<file path="config.mk">
export PLATFORM = ihp-sg13g2
export DESIGN_NAME = mem_arbiter
export DESIGN_NICKNAME = d
export VERILOG_FILES = /design/src/rtl/mem_arb_pkg.sv /design/src/rtl/rr_arb2.sv /design/src/rtl/mem_arbiter.sv
export SDC_FILE = /design/constraint.sdc
export NUM_CORES = 1
export LEC_CHECK = 0
export ABC_AREA = 1
export ABC_CLOCK_PERIOD_IN_PS = 1700
export BUFFER_PORTS_ARGS = -buffer_cell sg13g2_buf_4
export CAP_MARGIN = 20
export CORE_ASPECT_RATIO = 1.4
export CORE_MARGIN = 25
export CORE_UTILIZATION = 35
export CTS_CLUSTER_SIZE = 7
export DETAILED_ROUTE_END_ITERATION = 8
export GPL_TIMING_DRIVEN = 1
export SETUP_SLACK_MARGIN = 0.1
export SLEW_MARGIN = 20
export SYNTH_ARGS = -nofsm -noshare
export SYNTH_HDL_FRONTEND = slang
export SYNTH_SLANG_ARGS = --single-unit
</file>
<file path="constraint.sdc">
create_clock -name clk -period 1.7 [get_ports clk]
set_input_delay 0.17 -clock clk [delete_from_list [all_inputs] [get_ports clk]]
set_output_delay 0.17 -clock clk [all_outputs]
set_load 0.01 [all_outputs]
</file>
<file path="src/rtl/mem_arb_pkg.sv">
// Shared types for the memory-port arbiter: FSM states, owner encoding, counter sizing.
// No logic here; imported by mem_arbiter and rr_arb2.
package mem_arb_pkg;

  typedef enum logic [1:0] {
    IDLE = 2'd0,
    BUSY = 2'd1,
    RESP = 2'd2
  } state_t;

  typedef enum logic {
    OWN_I = 1'b0,
    OWN_D = 1'b1
  } owner_t;

  // Enough bits to hold MEM_LAT-1 down to zero; never narrower than one bit.
  function automatic int cnt_w(input int lat);
    return (lat < 1) ? 1 : $clog2(lat + 1);
  endfunction

endpackage

</file>
<file path="src/rtl/rr_arb2.sv">
// Two-way round-robin pick (req[0]=I, req[1]=D), combinational one-hot grant.
// Last-grant register updates only when grant_en is high and something is granted.
module rr_arb2
  import mem_arb_pkg::*;
(
  input  logic       clk,
  input  logic       reset,
  input  logic [1:0] req,
  input  logic       grant_en,
  output logic [1:0] gnt
);

  owner_t last;

  always_comb begin
    gnt = 2'b00;
    case (req)
      2'b01:   gnt = 2'b01;
      2'b10:   gnt = 2'b10;
      // On a tie the side that did not win last time goes first.
      2'b11:   gnt = (last == OWN_I) ? 2'b10 : 2'b01;
      default: gnt = 2'b00;
    endcase
  end

  always_ff @(posedge clk) begin
    if (reset) begin
      last <= OWN_I;
    end else if (grant_en && (|req)) begin
      last <= gnt[1] ? OWN_D : OWN_I;
    end
  end

endmodule

</file>
<file path="src/rtl/mem_arbiter.sv">
// Shares one memory port between I-cache fills and D-cache fills/writebacks; ready pulses MEM_LAT+1 cycles after a grant.
// Requesters hold req until their ready pulse; the other side waits, and its req is only sampled in IDLE.
module mem_arbiter
  import mem_arb_pkg::*;
#(
  parameter int ADDR_W  = 32,
  parameter int LINE_W  = 128,
  parameter int MEM_LAT = 5
) (
  input  logic              clk,
  input  logic              reset,
  input  logic              ireq,
  input  logic [ADDR_W-1:0] iaddr,
  output logic              iready,
  output logic [LINE_W-1:0] irdata,
  input  logic              dreq,
  input  logic              dwe,
  input  logic [ADDR_W-1:0] daddr,
  input  logic [LINE_W-1:0] dwdata,
  output logic              dready,
  output logic [LINE_W-1:0] drdata,
  output logic              mem_req,
  output logic              mem_we,
  output logic [ADDR_W-1:0] mem_addr,
  output logic [LINE_W-1:0] mem_wdata,
  input  logic [LINE_W-1:0] mem_rdata,
  output logic              busy
);

  localparam int            CW       = cnt_w(MEM_LAT);
  localparam logic [CW-1:0] CNT_LOAD = CW'(MEM_LAT - 1);
  localparam logic [CW-1:0] CNT_ONE  = CW'(1);

  state_t        state, state_nxt;
  owner_t        owner, owner_nxt;
  logic [CW-1:0] count, count_nxt;
  logic [1:0]    gnt;
  logic          grant_en;
  logic          last_beat;

  assign grant_en  = (state == IDLE);
  assign last_beat = (state == BUSY) && (count == '0);

  rr_arb2 u_rr_arb2 (
    .clk      (clk),
    .reset    (reset),
    .req      ({dreq, ireq}),
    .grant_en (grant_en),
    .gnt      (gnt)
  );

  always_ff @(posedge clk) begin
    if (reset) begin
      state <= IDLE;
      owner <= OWN_I;
      count <= '0;
    end else begin
      state <= state_nxt;
      owner <= owner_nxt;
      count <= count_nxt;
    end
  end

  always_comb begin
    state_nxt = state;
    owner_nxt = owner;
    count_nxt = count;
    case (state)
      IDLE: begin
        if (|gnt) begin
          owner_nxt = gnt[1] ? OWN_D : OWN_I;
          count_nxt = CNT_LOAD;
          state_nxt = BUSY;
        end
      end
      BUSY: begin
        // The zero check comes first so the counter never wraps.
        if (count == '0) begin
          state_nxt = RESP;
        end else begin
          count_nxt = count - CNT_ONE;
        end
      end
      RESP:    state_nxt = IDLE;
      default: state_nxt = IDLE;
    endcase
  end

  always_comb begin
    mem_req   = (state == BUSY);
    mem_we    = mem_req && (owner == OWN_D) && dwe;
    mem_addr  = '0;
    mem_wdata = '0;
    if (mem_req) begin
      mem_addr  = (owner == OWN_D) ? daddr : iaddr;
      mem_wdata = (owner == OWN_D) ? dwdata : '0;
    end
    iready = (state == RESP) && (owner == OWN_I);
    dready = (state == RESP) && (owner == OWN_D);
    busy   = (state != IDLE);
  end

  // Writebacks return nothing, so drdata keeps the last fill.
  always_ff @(posedge clk) begin
    if (reset) begin
      irdata <= '0;
      drdata <= '0;
    end else if (last_beat) begin
      if (owner == OWN_I) begin
        irdata <= mem_rdata;
      end else if (!dwe) begin
        drdata <= mem_rdata;
      end
    end
  end

endmodule

</file>
## Yosys cells after proc, flatten, opt, wreduce, memory -nomap -nowiden

Cells that the tools add are included.

- Register bits after elaboration: 263
- Bits of input ports: 325

- Mux-type cells: 13
- Add/sub/neg operators: 1
- Reduce and logical (&&, ||, !) cells: 17
- Equality and inequality tests: 8
- Bitwise logic cells: 2

Operator list:

| operator | count |
|---|---|
| 2-to-1 mux 128 bit | 2 |
| 2-to-1 mux 32 bit | 2 |
| == test 2 bit, second input constant | 3 |
| logical AND 1 bit | 6 |
| 2-to-1 mux 2 bit | 3 |
| 2-to-1 mux 3 bit | 2 |
| one-hot mux 2 bit (3 select lines) | 1 |
| one-hot mux 3 bit (2 select lines) | 1 |
| AND reduction 2 bit | 3 |
| AND reduction 3 bit | 2 |
| == test 2 x 1 -> 1 bit, second input constant | 2 |
| != test 2 bit, second input constant | 2 |
| one-hot mux 2 bit (2 select lines) | 1 |
| nonzero test 2 bit | 2 |
| OR reduction 2 bit | 2 |
| logical NOT 3 bit | 1 |
| subtractor 3 x 1 -> 3 bit, second input constant | 1 |
| logical NOT 2 bit | 1 |
| != test 2 x 1 -> 1 bit, second input constant | 1 |
| NOT 1 bit | 2 |
| 2-to-1 mux 1 bit | 1 |

## Logic depth before layout (Yosys ltp)

Gate-level depths: netlist (run 1).

- Word-level depth: 5
- Depth in mapped cells: 10
- Gate-level depth less buffers: 7

## Hierarchy

A second synthesis (run 1) with hierarchy kept.

- Cell total of the unflattened synthesis: 1,703
- Area, all modules: 25,673.8 µm²

Modules (own cells, without submodules):

| module | instances | cells each | area each (µm²) | sequential area each (µm²) |
|---|---|---|---|---|
| mem_arbiter | 1 | 1,692 | 25,544.9 | 12,835.1 |
| rr_arb2 | 1 | 11 | 128.8 | 49.0 |

## Least setup slack after synthesis (run 1)

Ideal clock, no wire load.

- Kind: flip-flop to flip-flop
- Start: reg state[0]
- End: reg drdata[107]
- Data arrival time: 0.857 ns
- Setup time: 0.118 ns
- Cell stages (with the launch flop): 10
- Setup slack: 0.726 ns
- Buffers on the path: 4
- Cell sequence: dfrbpq_1 -> nand3_1 -> buf_4 -> nor2b_2 -> buf_2 -> buf_4 -> buf_2 -> nand3_1 -> nand2_1 -> nor2b_1

- Cells in the longest elaborated chain, start to end: 3

Ends and longest elaborated chain:

| what | RTL line | RTL |
|---|---|---|
| start: declaration | mem_arbiter.sv:34 | `state_t state, state_nxt;` |
| start signal: assignment | mem_arbiter.sv:58 | `state <= state_nxt;` |
| == test 2 x 1 -> 1 bit | mem_arbiter.sv:42 | `assign last_beat = (state == BUSY) && (count == '0);` |
| logical AND 1 bit | mem_arbiter.sv:42 |  |
| AND reduction 3 bit (no source line) | n/a |  |
| end signal: assignment | mem_arbiter.sv:112 | `drdata <= mem_rdata;` |
| end: declaration | mem_arbiter.sv:21 | `output logic [LINE_W-1:0] drdata,` |

Every way passes these cells.
A chain may end at the register's enable or synchronous reset.

## Final worst setup path (run 1)

- Start: reg owner
- End: out mem_wdata[122]

- Cells in the longest elaborated chain, start to end: 2

Ends and longest elaborated chain:

| what | RTL line | RTL |
|---|---|---|
| start: declaration | mem_arbiter.sv:35 | `owner_t owner, owner_nxt;` |
| start signal: assignment | mem_arbiter.sv:59 | `owner <= owner_nxt;` |
| 2-to-1 mux 128 bit | mem_arbiter.sv:96 | `mem_wdata = (owner == OWN_D) ? dwdata : '0;` |
| 2-to-1 mux 128 bit | mem_arbiter.sv:94 | `if (mem_req) begin` |
| end: declaration | mem_arbiter.sv:25 | `output logic [LINE_W-1:0] mem_wdata,` |

Every way passes these cells.

==> metrics.csv, run 1 <==
stage,metric,value,unit
logic_synthesis,netlist_instances,1679,
sta,timing.hold.ws,0.0922,ns
global_route,grt_remaining_overflow,0,
min_path,worst_hold_startpoint,mem_rdata[69],
drt,wl_metal3,52.5,mm
global_route,antenna_found_initial,0,
power_and_ir_drop,power_per_cell_area,477,mW/mm²
setup_path,timing.critical_path.mode_cell,buf_4,
global_route,largest_net_degree_at_the_start_of_global_routing,9,
clock_tree,cts_tree,done,
finish,syn_to_final_growth,63.5,%
place,post-dp-hpwl,100,mm
setup_path,worstPathCellList,nand3_1 > buf_8 > buf_16 > buf_4 > buf_2 > nor2b_1 > buf_4,
sta,fmax,622,MHz
drt,wl_per_cell,39.4,µm
drt,viasPerCell,5.18,
place,finalWeightedCongestion,0.836,
drt,routedLengthmetal2,52.6,mm
logic_synthesis,ys_seq_area_share,52.4,%
sta,timing.final.hold_violations,0,
sta,finalSetupViolCount,0,
setup_path,crit_family,buffers and inverters,
setup_path,worst-r2r-cell-count,8,
drt,wirelength,112,mm
place,numPortBuffers,745,
drt,drc,0,
power_and_ir_drop,report.power.total,19.1,mW
logic_synthesis,synth.lib_cells_used.distinct,21,
sta,fin_max_slew_vios,0,
setup_path,timing.critical_path.required,1.53,ns
global_route,groute.usage.overall,14.3,%
floorplanning,initial_utilization,35.4,%
setup_path,path_max_fanout,8,
sta,rsz0062_at_grt,true,
floorplanning,row_cnt,82,
floorplanning,coreArea,0.0692,mm²
global_route,global_route_wire_length_before_repair,148,mm
sta,setup-tns-final,0,ns
finish,drive_gt1_share,30.2,%
setup_path,path_class,reg -> out,
setup_path,setup.worst_path.start,owner,
drt,dr.pass1.iters,5,
global_route,grt_pass1_vias,14600,
setup_path,startpoint_type,register,
logic_synthesis,synth_area,0.0245,mm²
floorplanning,tap_cells,0,
setup_path,critPathCaptureType,primary output,
sta,timing.final.crit_period,1.61,ns
floorplanning,die_area,0.0994,mm²
clock_tree,cts_made_buffers,47,
setup_path,cp.arrival,1.44,ns
logic_synthesis,synth.avg_cell_area,14.6,µm²
sta,slew_headroom,85.3,%
logic_synthesis,yosys_register_bits,262,
clock_tree,cts.htree.levels,3,
min_path,worst_hold_class,in -> reg,
logic_synthesis,yosysWarnings,1,
power_and_ir_drop,power.static_leakage,2150,nW
setup_path,worst_r2r_startpoint,count[1],
clock_tree,insertion_delay,0.27,ns
clock_tree,cts.root.buffer_cell,buf_16,
clock_tree,numClockSinks,262,
setup_path,worstSetupPathDepth,7,
floorplanning,dieHeight,363,µm
outcome,run_status,completed,
finish,final_net_count,3155,
setup_path,cp_max_stage_delay,0.20,ns
clock_tree,clock_pin_slew_on_the_worst_setup_and_hold_paths,0.03,ns
drt,routed-via-count,14700,
drt,metal4_wirelength,6.33,mm
sta,pins_over_their_fanout_limit,0,
finish,antennaDiodeCount,0,
setup_path,critical_path_buf_inv_count,5,
setup_path,reg2reg_slack,0.25,ns
clock_tree,cts_hold_buffers,0,
sta,fin_skew,0.00398,ns
drt,detail-route-antenna-nets,0,
clock_tree,clock_tree.buffer_depth,3,
sta,worst_slew_pin_slew,0.369,ns
setup_path,worst_r2r_end,drdata[30],
setup_path,crit_end,mem_wdata[122],
run,timing.max_cap.violations,0,
power_and_ir_drop,vdd.ir_drop.worst,10.9,mV
floorplanning,io-pin-count,746,
setup_path,critical-path-slowest-cell,dfrbpq_2,
sta,period_share,94.6,%
drt,drt_iter0_drc,953,
floorplanning,fp.dieW,274,µm
[power by group]
part	internal [mW]	switching, mW	total, mW
Combinational	1.68	1.85	3.53
Sequential	9.13	0.222	9.35
Clock	4.19	2.02	6.21
[state kept, by name (all words and copies together) (netlist names)]
register	count
drdata	128
irdata	128
count	3
state	2
owner	1
[synth_stat cells (all sizes together)]
library cell / count / share of area (%)
inv: 171 / 3.8
nand2b: 128 / 4.7
nand2: 172 / 5.1
nor2: 262 / 7.8
a21o: 1 / 0.052
nor3: 131 / 4.9
a21oi: 4 / 0.15
nand4: 1 / 0.044
nor2b: 259 / 9.6
tiehi: 1 / 0.030
buf: 122 / 5.4
o21ai: 34 / 1.3
dfrbpq: 262 / 52
nand3: 131 / 4.8
[metrics by stage]
stage,setup slack (ns),util [%],std cells,instance area [µm²]
2_1_floorplan,0.726,-,1940,26400
3_3_place_gp,0.312,54.2,2770,37500
3_5_place_dp,0.228,54.2,2770,37500
4_1_cts,0.0476,57.8,2828,40000
5_1_grt,0.0389,57.9,2831,40100
6_report,0.0923,57.9,2831,40100
[layout by cell type (no fill, tap or decap), drive strengths merged]
cell type	count
nor2	262
o21ai	34
nand4	1
nor3	131
inv	172
nand3	131
nand2b	128
nor2b	259
dfrbpq	262
nand2	172
a21oi	4
buf	1012
a21o	1
tiehi	262
[layer usage]
layer / part of all wire [%] / global-route usage [%]
Metal4: 5.7 / 2.32
Metal3: 47 / 23.6
Metal2: 47 / 32.3
Metal5: 0.065 / 0
[worst reg2reg max path, stage delays in order, from the launching register on]
cell and delay, ns:
dfrbpq_1 0.21, nor3_2 0.16, buf_2 0.18, buf_1 0.19, buf_1 0.19, buf_1 0.20
nand3_1 0.11, nand2_1 0.05, nor2b_1 0.04
[cell families after synthesis]
logic type	Yosys count	share of synthesized area, %
AO/OA/AOI/OAI	39	1.46
AND/OR/NAND/NOR	1084	37.0
buffers and inverters	293	9.16
other	1	0.0296
flip-flops	262	52.4
[area by class of cell]
type | count | area, µm²
clock buffers | 49 | 2220
flip-flops and latches | 262 | 12800
inverters | 171 | 938
fillers | 3851 | 29100
tie cells | 262 | 1900
clock inverters | 1 | 10.9
multi-input cells | 1123 | 9460
repair buffers | 963 | 12700
[how the worst min path moves through the flow]
stage,cells after the start,endpoint
2_1_floorplan,2,owner
3_3_place_gp,2,irdata[89]
3_5_place_dp,2,irdata[57]
4_1_cts,3,irdata[63]
5_1_grt,3,irdata[61]
6_report,3,irdata[69]
[repair_timing]
action | in CTS | in global routing
setup buffers | 8 | 3
pin swaps | 6 | 7
endpoints found under the setup margin | 77 | 89
gates resized for setup | 41 | 13
(Power assumes the default switching activity.)
==> run 2, diff against run 1 <==
--- a/config.mk
+++ b/config.mk
@@ -7,7 +7,7 @@
 export LEC_CHECK = 0
 export ABC_AREA = 1
 export ABC_CLOCK_PERIOD_IN_PS = 1700
-export BUFFER_PORTS_ARGS = -buffer_cell sg13g2_buf_4
+export BUFFER_PORTS_ARGS = -buffer_cell sg13g2_buf_1
 export CAP_MARGIN = 20
 export CORE_ASPECT_RATIO = 1.4
 export CORE_MARGIN = 25
==> run 2 against run 1 <==
Compared with the run above:
- clock power about the same
- critical path type unchanged
- combinational power down 18%
- cell area down 12%
==> metrics.csv, run 2 (synthesis gave the netlist of run 1 again) <==
stage,metric,value,unit,change
sta,slew_headroom,84.7,%,was 85.3%
floorplanning,dieHeight,363,µm,unchanged
power_and_ir_drop,vdd.ir_drop.worst,14.6,mV,was 10.9 mV
drt,routed-via-count,14800,,was 14700
global_route,largest_net_degree_at_the_start_of_global_routing,9,,unchanged
setup_path,reg2reg_slack,0.21,ns,was 0.25 ns
finish,mostFrequentLayoutCells,"879 x buf_1, 262 x tiehi, 261 x nor2_1",,"was 758 x buf_4, 262 x tiehi, 261 x nor2_1"
setup_path,path_class,reg -> out,,unchanged
sta,pins_over_their_fanout_limit,0,,unchanged
drt,drc,0,,unchanged
setup_path,critPathCaptureType,primary output,,unchanged
sta,fmax,611,MHz,was 622 MHz
clock_tree,cts.root.buffer_cell,buf_16,,unchanged
sta,rsz0062_at_grt,true,,unchanged
clock_tree,cts.htree.levels,3,,unchanged
clock_tree,insertion_delay,0.28,ns,was 0.27 ns
drt,wl_metal3,51.8,mm,was 52.5 mm
setup_path,startpoint_type,register,,unchanged
min_path,worst_hold_class,in -> reg,,unchanged
finish,largestRegisters,"drdata x128, irdata x128, count x3",,unchanged
setup_path,cp.arrival,1.47,ns,was 1.44 ns
sta,fin_max_slew_vios,0,,unchanged
floorplanning,coreArea,0.0692,mm²,unchanged
place,numPortBuffers,745,,unchanged
run,timing.max_cap.violations,0,,unchanged
drt,metal4_wirelength,8.04,mm,was 6.33 mm
sta,timing.final.hold_violations,0,,unchanged
sta,timing.hold.ws,0.0972,ns,was 0.0922 ns
finish,final_net_count,3183,,was 3155
global_route,global_route_wire_length_before_repair,147,mm,was 148 mm
drt,viasPerCell,5.19,,was 5.18
global_route,grt_pass1_vias,14600,,about the same
drt,routedLengthmetal2,50.6,mm,was 52.6 mm
drt,dr.pass1.iters,5,,unchanged
floorplanning,row_cnt,82,,unchanged
place,finalWeightedCongestion,1.02,,was 0.836
sta,timing.final.crit_period,1.64,ns,was 1.61 ns
sta,period_share,96.3,%,was 94.6%
drt,wirelength,111,mm,was 112 mm
floorplanning,tap_cells,0,,unchanged
floorplanning,die_area,0.0994,mm²,unchanged
clock_tree,cts_made_buffers,47,,unchanged
power_and_ir_drop,power.static_leakage,2280,nW,was 2150 nW
clock_tree,cts_hold_buffers,0,,unchanged
finish,fin_util,50.9,%,was 57.9%
floorplanning,io-pin-count,746,,unchanged
clock_tree,numClockSinks,262,,unchanged
clock_tree,clock_pin_slew_on_the_worst_setup_and_hold_paths,0.02,ns,was 0.03 ns
finish,drive_gt1_share,6.54,%,was 30.2%
floorplanning,initial_utilization,35.4,%,unchanged
floorplanning,fp.dieW,274,µm,unchanged
power_and_ir_drop,power_per_cell_area,523,mW/mm²,was 477 mW/mm²
sta,fin_skew,0.0155,ns,was 0.00398 ns
drt,drt_iter0_drc,958,,was 953
global_route,groute.usage.overall,14.1,%,was 14.3%
sta,finalSetupViolCount,0,,unchanged
outcome,run_status,completed,,unchanged
setup_path,timing.critical_path.required,1.53,ns,about the same
drt,wl_per_cell,38.7,µm,was 39.4 µm
finish,syn_to_final_growth,43.7,%,was 63.5%
clock_tree,cts_tree,done,,unchanged
finish,antennaDiodeCount,0,,unchanged
finish,layout.cells.most_common,buf_1,,was buf_4
drt,detail-route-antenna-nets,0,,unchanged
clock_tree,clock_tree.buffer_depth,3,,unchanged
sta,worst_slew_pin_slew,0.385,ns,was 0.369 ns
power_and_ir_drop,report.power.total,18.4,mW,was 19.1 mW
setup_path,path_max_fanout,7,,was 8
sta,setup-tns-final,0,ns,unchanged
global_route,antenna_found_initial,3,,was 0
global_route,grt_remaining_overflow,0,,unchanged
place,post-dp-hpwl,99.1,mm,was 100 mm
run 2: cell count changes in the layout (fill, tap and decap cells not counted), sizes merged:
cell	before	now
buf	1012	1040
run 2: final timing paths:
path | start | endpoint | cells after the start
max | state[1] | mem_addr[30] | 8
min | mem_rdata[19] | irdata[19] | 3
max reg2reg | state[1] | irdata[105] | 11
min reg2reg | irdata[119] | irdata[119] | 2
run 2: layout make-up:
| cell class | instances | area (µm²) |
|---|---|---|
| inverter | 171 | 938 |
| sequential | 262 | 12800 |
| timing repair buffer | 991 | 7820 |
| clock buffer | 49 | 2220 |
| multi-input combinational | 1123 | 9490 |
| fill | 4225 | 34000 |
| tie | 262 | 1900 |
| clock inverter | 1 | 10.9 |
run 2: worst max-delay path, cell delays in order, from the launching register on:
cell      delay (ns)
dfrbpq_1        0.18
inv_2           0.05
nand3_1         0.14
buf_8           0.13
buf_8           0.08
buf_8           0.08
o21ai_1         0.28
buf_2           0.18
buf_8           0.08
run 2: per-stage QoR:
stage / instance area, µm² / setup slack, ns / std cells
after floorplan: 26400 / 0.726 / 1940
after global placement: 32400 / 0.177 / 2801
after detailed placement: 32400 / 0.0945 / 2802
final: 35200 / 0.0637 / 2859
after CTS: 34700 / 0.0594 / 2854
after global routing: 35200 / 0.0153 / 2859
run 2: what timing repair did:
item	CTS	global route
gates resized for setup	32	105
endpoints found under the setup margin	85	196
pin swaps	3	11
setup buffers	2	5
endpoints found under the hold margin	0	0
run 2: report_power, final:
part           switching [mW]  internal (mW)
combinational            1.83           1.06
clock                    2.01           4.19
sequential              0.190           9.13
run 2: metal layers:
| metal | vias to the layer above | GRT usage, % | part of all wire [%] |
|---|---|---|---|
| Metal4 | 20 | 2.90 | 7.3 |
| Metal1 | 7460 | - | - |
| Metal3 | 465 | 23.2 | 47 |
| Metal5 | - | 0.0410 | 0.18 |
| Metal2 | 6897 | 31.4 | 46 |
==> run 3, diff against run 2 <==
--- a/config.mk
+++ b/config.mk
@@ -11,10 +11,11 @@
 export CAP_MARGIN = 20
 export CORE_ASPECT_RATIO = 1.4
 export CORE_MARGIN = 25
-export CORE_UTILIZATION = 35
+export CORE_UTILIZATION = 50
 export CTS_CLUSTER_SIZE = 7
 export DETAILED_ROUTE_END_ITERATION = 8
 export GPL_TIMING_DRIVEN = 1
+export PLACE_DENSITY = 0.94
 export SETUP_SLACK_MARGIN = 0.1
 export SLEW_MARGIN = 20
 export SYNTH_ARGS = -nofsm -noshare
==> run 3 against run 2 <==
Compared with the run above:
- flip-flop and latch count did not move
- non-clock buffer count fell by 40
- clock skew fell by 0.0078 ns
- clock power fell by 8.1%
- sequential power barely moved
- critical endpoint is now mem_addr[7]
- highest routed layer unchanged
==> metrics.csv, run 3 (synthesis gave the netlist of run 1 again) <==
stage,metric,value,unit,change
outcome,run_status,completed,,unchanged
clock_tree,cts.root.buffer_cell,buf_8,,was buf_16
clock_tree,cts_made_buffers,47,,unchanged
drt,drt_iter0_drc,1483,,was 958
drt,detail-route-antenna-nets,0,,unchanged
sta,fin_max_slew_vios,0,,unchanged
sta,finalSetupViolCount,0,,unchanged
place,finalWeightedCongestion,0.777,,was 1.02
clock_tree,cts_tree,done,,unchanged
setup_path,timing.critical_path.required,1.53,ns,about the same
floorplanning,die_area,0.0740,mm²,was 0.0994 mm²
clock_tree,clock_pin_slew_on_the_worst_setup_and_hold_paths,0.02,ns,about the same
power_and_ir_drop,p_int,13.9,mW,was 14.4 mW
sta,timing.final.crit_period,1.50,ns,was 1.64 ns
sta,period_share,88.4,%,was 96.3%
sta,pins_over_their_fanout_limit,0,,unchanged
drt,wl_per_cell,32.5,µm,was 38.7 µm
finish,instances_no_fill,2819,,was 2859
setup_path,startpoint_type,register,,unchanged
finish,layout.cells.most_common,buf_1,,unchanged
finish,antennaDiodeCount,0,,unchanged
power_and_ir_drop,power.share.switching,21.7,%,was 21.9%
global_route,grt_pass1_vias,14500,,was 14600
global_route,largest_net_degree_at_the_start_of_global_routing,9,,unchanged
floorplanning,initial_utilization,51.2,%,was 35.4%
clock_tree,cts_hold_buffers,0,,unchanged
min_path,worst_hold_startpoint,mem_rdata[54],,was mem_rdata[19]
clock_tree,numClockSinks,262,,unchanged
sta,rsz0062_at_grt,true,,unchanged
min_path,hold_worst_path_end,irdata[54],,was irdata[19]
global_route,groute.usage.overall,15.5,%,was 14.1%
place,numPortBuffers,745,,unchanged
drt,dr.pass1.iters,5,,unchanged
sta,setup-tns-final,0,ns,unchanged
finish,drive_gt1_share,5.04,%,was 6.54%
sta,timing.final.hold_violations,0,,unchanged
drt,metal4_wirelength,10.4,mm,was 8.04 mm
power_and_ir_drop,vdd.ir_drop.worst,18.2,mV,was 14.6 mV
power_and_ir_drop,power_frac_comb,15.4,%,was 15.7%
drt,topRoutingLayerUsed,Metal5,,unchanged
clock_tree,clock_tree.buffer_depth,3,,unchanged
setup_path,worst_r2r_startpoint,state[1],,unchanged
floorplanning,io-pin-count,746,,unchanged
power_and_ir_drop,power.switching,3.85,mW,was 4.04 mW
run,timing.max_cap.violations,0,,unchanged
sta,slew_headroom,87.2,%,was 84.7%
setup_path,reg2reg_slack,0.20,ns,was 0.21 ns
floorplanning,row_cnt,68,,was 82
finish,final_net_count,3143,,was 3183
floorplanning,coreArea,0.0479,mm²,was 0.0692 mm²
floorplanning,fp.dieW,237,µm,was 274 µm
clock_tree,insertion_delay,0.31,ns,was 0.28 ns
setup_path,path_max_fanout,7,,unchanged
power_and_ir_drop,report.power.total,17.8,mW,was 18.4 mW
min_path,worst_hold_class,in -> reg,,unchanged
drt,wl_metal3,37.7,mm,was 51.8 mm
power_and_ir_drop,power.static_leakage,1090,nW,was 2280 nW
setup_path,worst_r2r_end,irdata[44],,was irdata[105]
setup_path,critPathCaptureType,primary output,,unchanged
floorplanning,tap_cells,0,,unchanged
place,numPlacedInstances,2758,,was 2802
setup_path,worst-r2r-cell-count,11,,unchanged
sta,worst_slew_pin_slew,0.322,ns,was 0.385 ns
finish,syn_to_final_growth,40.4,%,was 43.7%
place,post-dp-hpwl,76.7,mm,was 99.1 mm
drt,routed-via-count,15600,,was 14800
drt,drc,0,,unchanged
setup_path,cp.arrival,1.33,ns,was 1.47 ns
global_route,global_route_wire_length_before_repair,125,mm,was 147 mm
drt,wirelength,91.7,mm,was 111 mm
global_route,grt_remaining_overflow,0,,unchanged
clock_tree,cts.htree.levels,3,,unchanged
global_route,antenna_found_initial,0,,was 3
power_and_ir_drop,power_per_cell_area,516,mW/mm²,was 523 mW/mm²
min_path,hold_depth,3,,unchanged
setup_path,path_class,reg -> out,,unchanged
floorplanning,dieHeight,312,µm,was 363 µm
finish,largestRegisters,"drdata x128, irdata x128, count x3",,unchanged
sta,fmax,665,MHz,was 611 MHz
power_and_ir_drop,share_seq_of_total_power,52.5,%,was 50.6%
sta,fin_skew,0.00776,ns,was 0.0155 ns
power_and_ir_drop,power_frac_clock,32.1,%,was 33.7%
finish,mostFrequentLayoutCells,"871 x buf_1, 262 x tiehi, 261 x nor2_1, 261 x dfrbpq_1, 255 x nor2b_1",,"was 879 x buf_1, 262 x tiehi, 261 x nor2_1"
drt,routedLengthmetal2,43.4,mm,was 50.6 mm
drt,viasPerCell,5.52,,was 5.19
-- run 3: worst max path at each step --
| stage | slack (ns) | cells after the start | end | start |
|---|---|---|---|---|
| 2_1_floorplan | 0.73 | 9 | drdata[107] | state[0] |
| 3_3_place_gp | 0.27 | 9 | irdata[9] | state[0] |
| 3_5_place_dp | 0.12 | 8 | irdata[47] | state[0] |
| 4_1_cts | 0.09 | 10 | mem_addr[3] | state[1] |
| 5_1_grt | 0.04 | 11 | irdata[44] | state[1] |
| 6_report | 0.20 | 7 | mem_addr[7] | owner |
-- run 3: final cells by class --
class                           count  area [µm²]
Clock buffer                       49        2030
Timing Repair Buffer              951        7270
Fill cell                        2066       13400
Sequential cell                   262       12800
Tie cell                          262        1900
Clock inverter                      1        10.9
Multi-Input combinational cell   1123        9440
Inverter                          171         934
-- run 3: worst max-delay path, stage by stage (launching register included) --
cell,delay (ns)
dfrbpq_1,0.22
nand3_1,0.13
buf_2,0.13
buf_8,0.09
buf_4,0.09
buf_2,0.10
o21ai_1,0.13
buf_2,0.13
-- run 3: metal layers --
layer	up-vias	global-route usage, %
Metal1	7380	-
Metal2	7116	39.0
Metal3	1049	21.4
Metal4	16	3.52
Metal5	-	0.0617
-- run 3: what timing repair did --
item | CTS | global route
endpoints found under the setup margin | 110 | 194
gates resized for setup | 31 | 64
pin swaps | 2 | 4
setup buffers | 7 | 4
-- run 3: power by group through the flow --
stage / clock network, mW / logic, mW / registers (mW)
after floorplan: 0 / 1.38 / 9.45
after global placement: 0 / 2.48 / 9.35
after detailed placement: 0 / 2.58 / 9.38
after CTS: 5.72 / 2.65 / 9.32
after global routing: 5.94 / 3.01 / 9.36
final: 5.71 / 2.74 / 9.33
-- run 3: per-stage QoR --
| step | cell area, µm² | worst slack [ns] | hold WS, ns | utilization (%) |
|---|---|---|---|---|
| 2_1_floorplan | 26400 | 0.726 | 0.291 | - |
| 3_5_place_dp | 32000 | 0.125 | 0.296 | 66.8 |
| 3_3_place_gp | 32000 | 0.266 | 0.292 | 66.8 |
| 5_1_grt | 34400 | 0.0400 | 0.0172 | 71.9 |
| 6_report | 34400 | 0.197 | 0.0590 | 71.9 |
| 4_1_cts | 34200 | 0.0936 | 0.0321 | 71.4 |
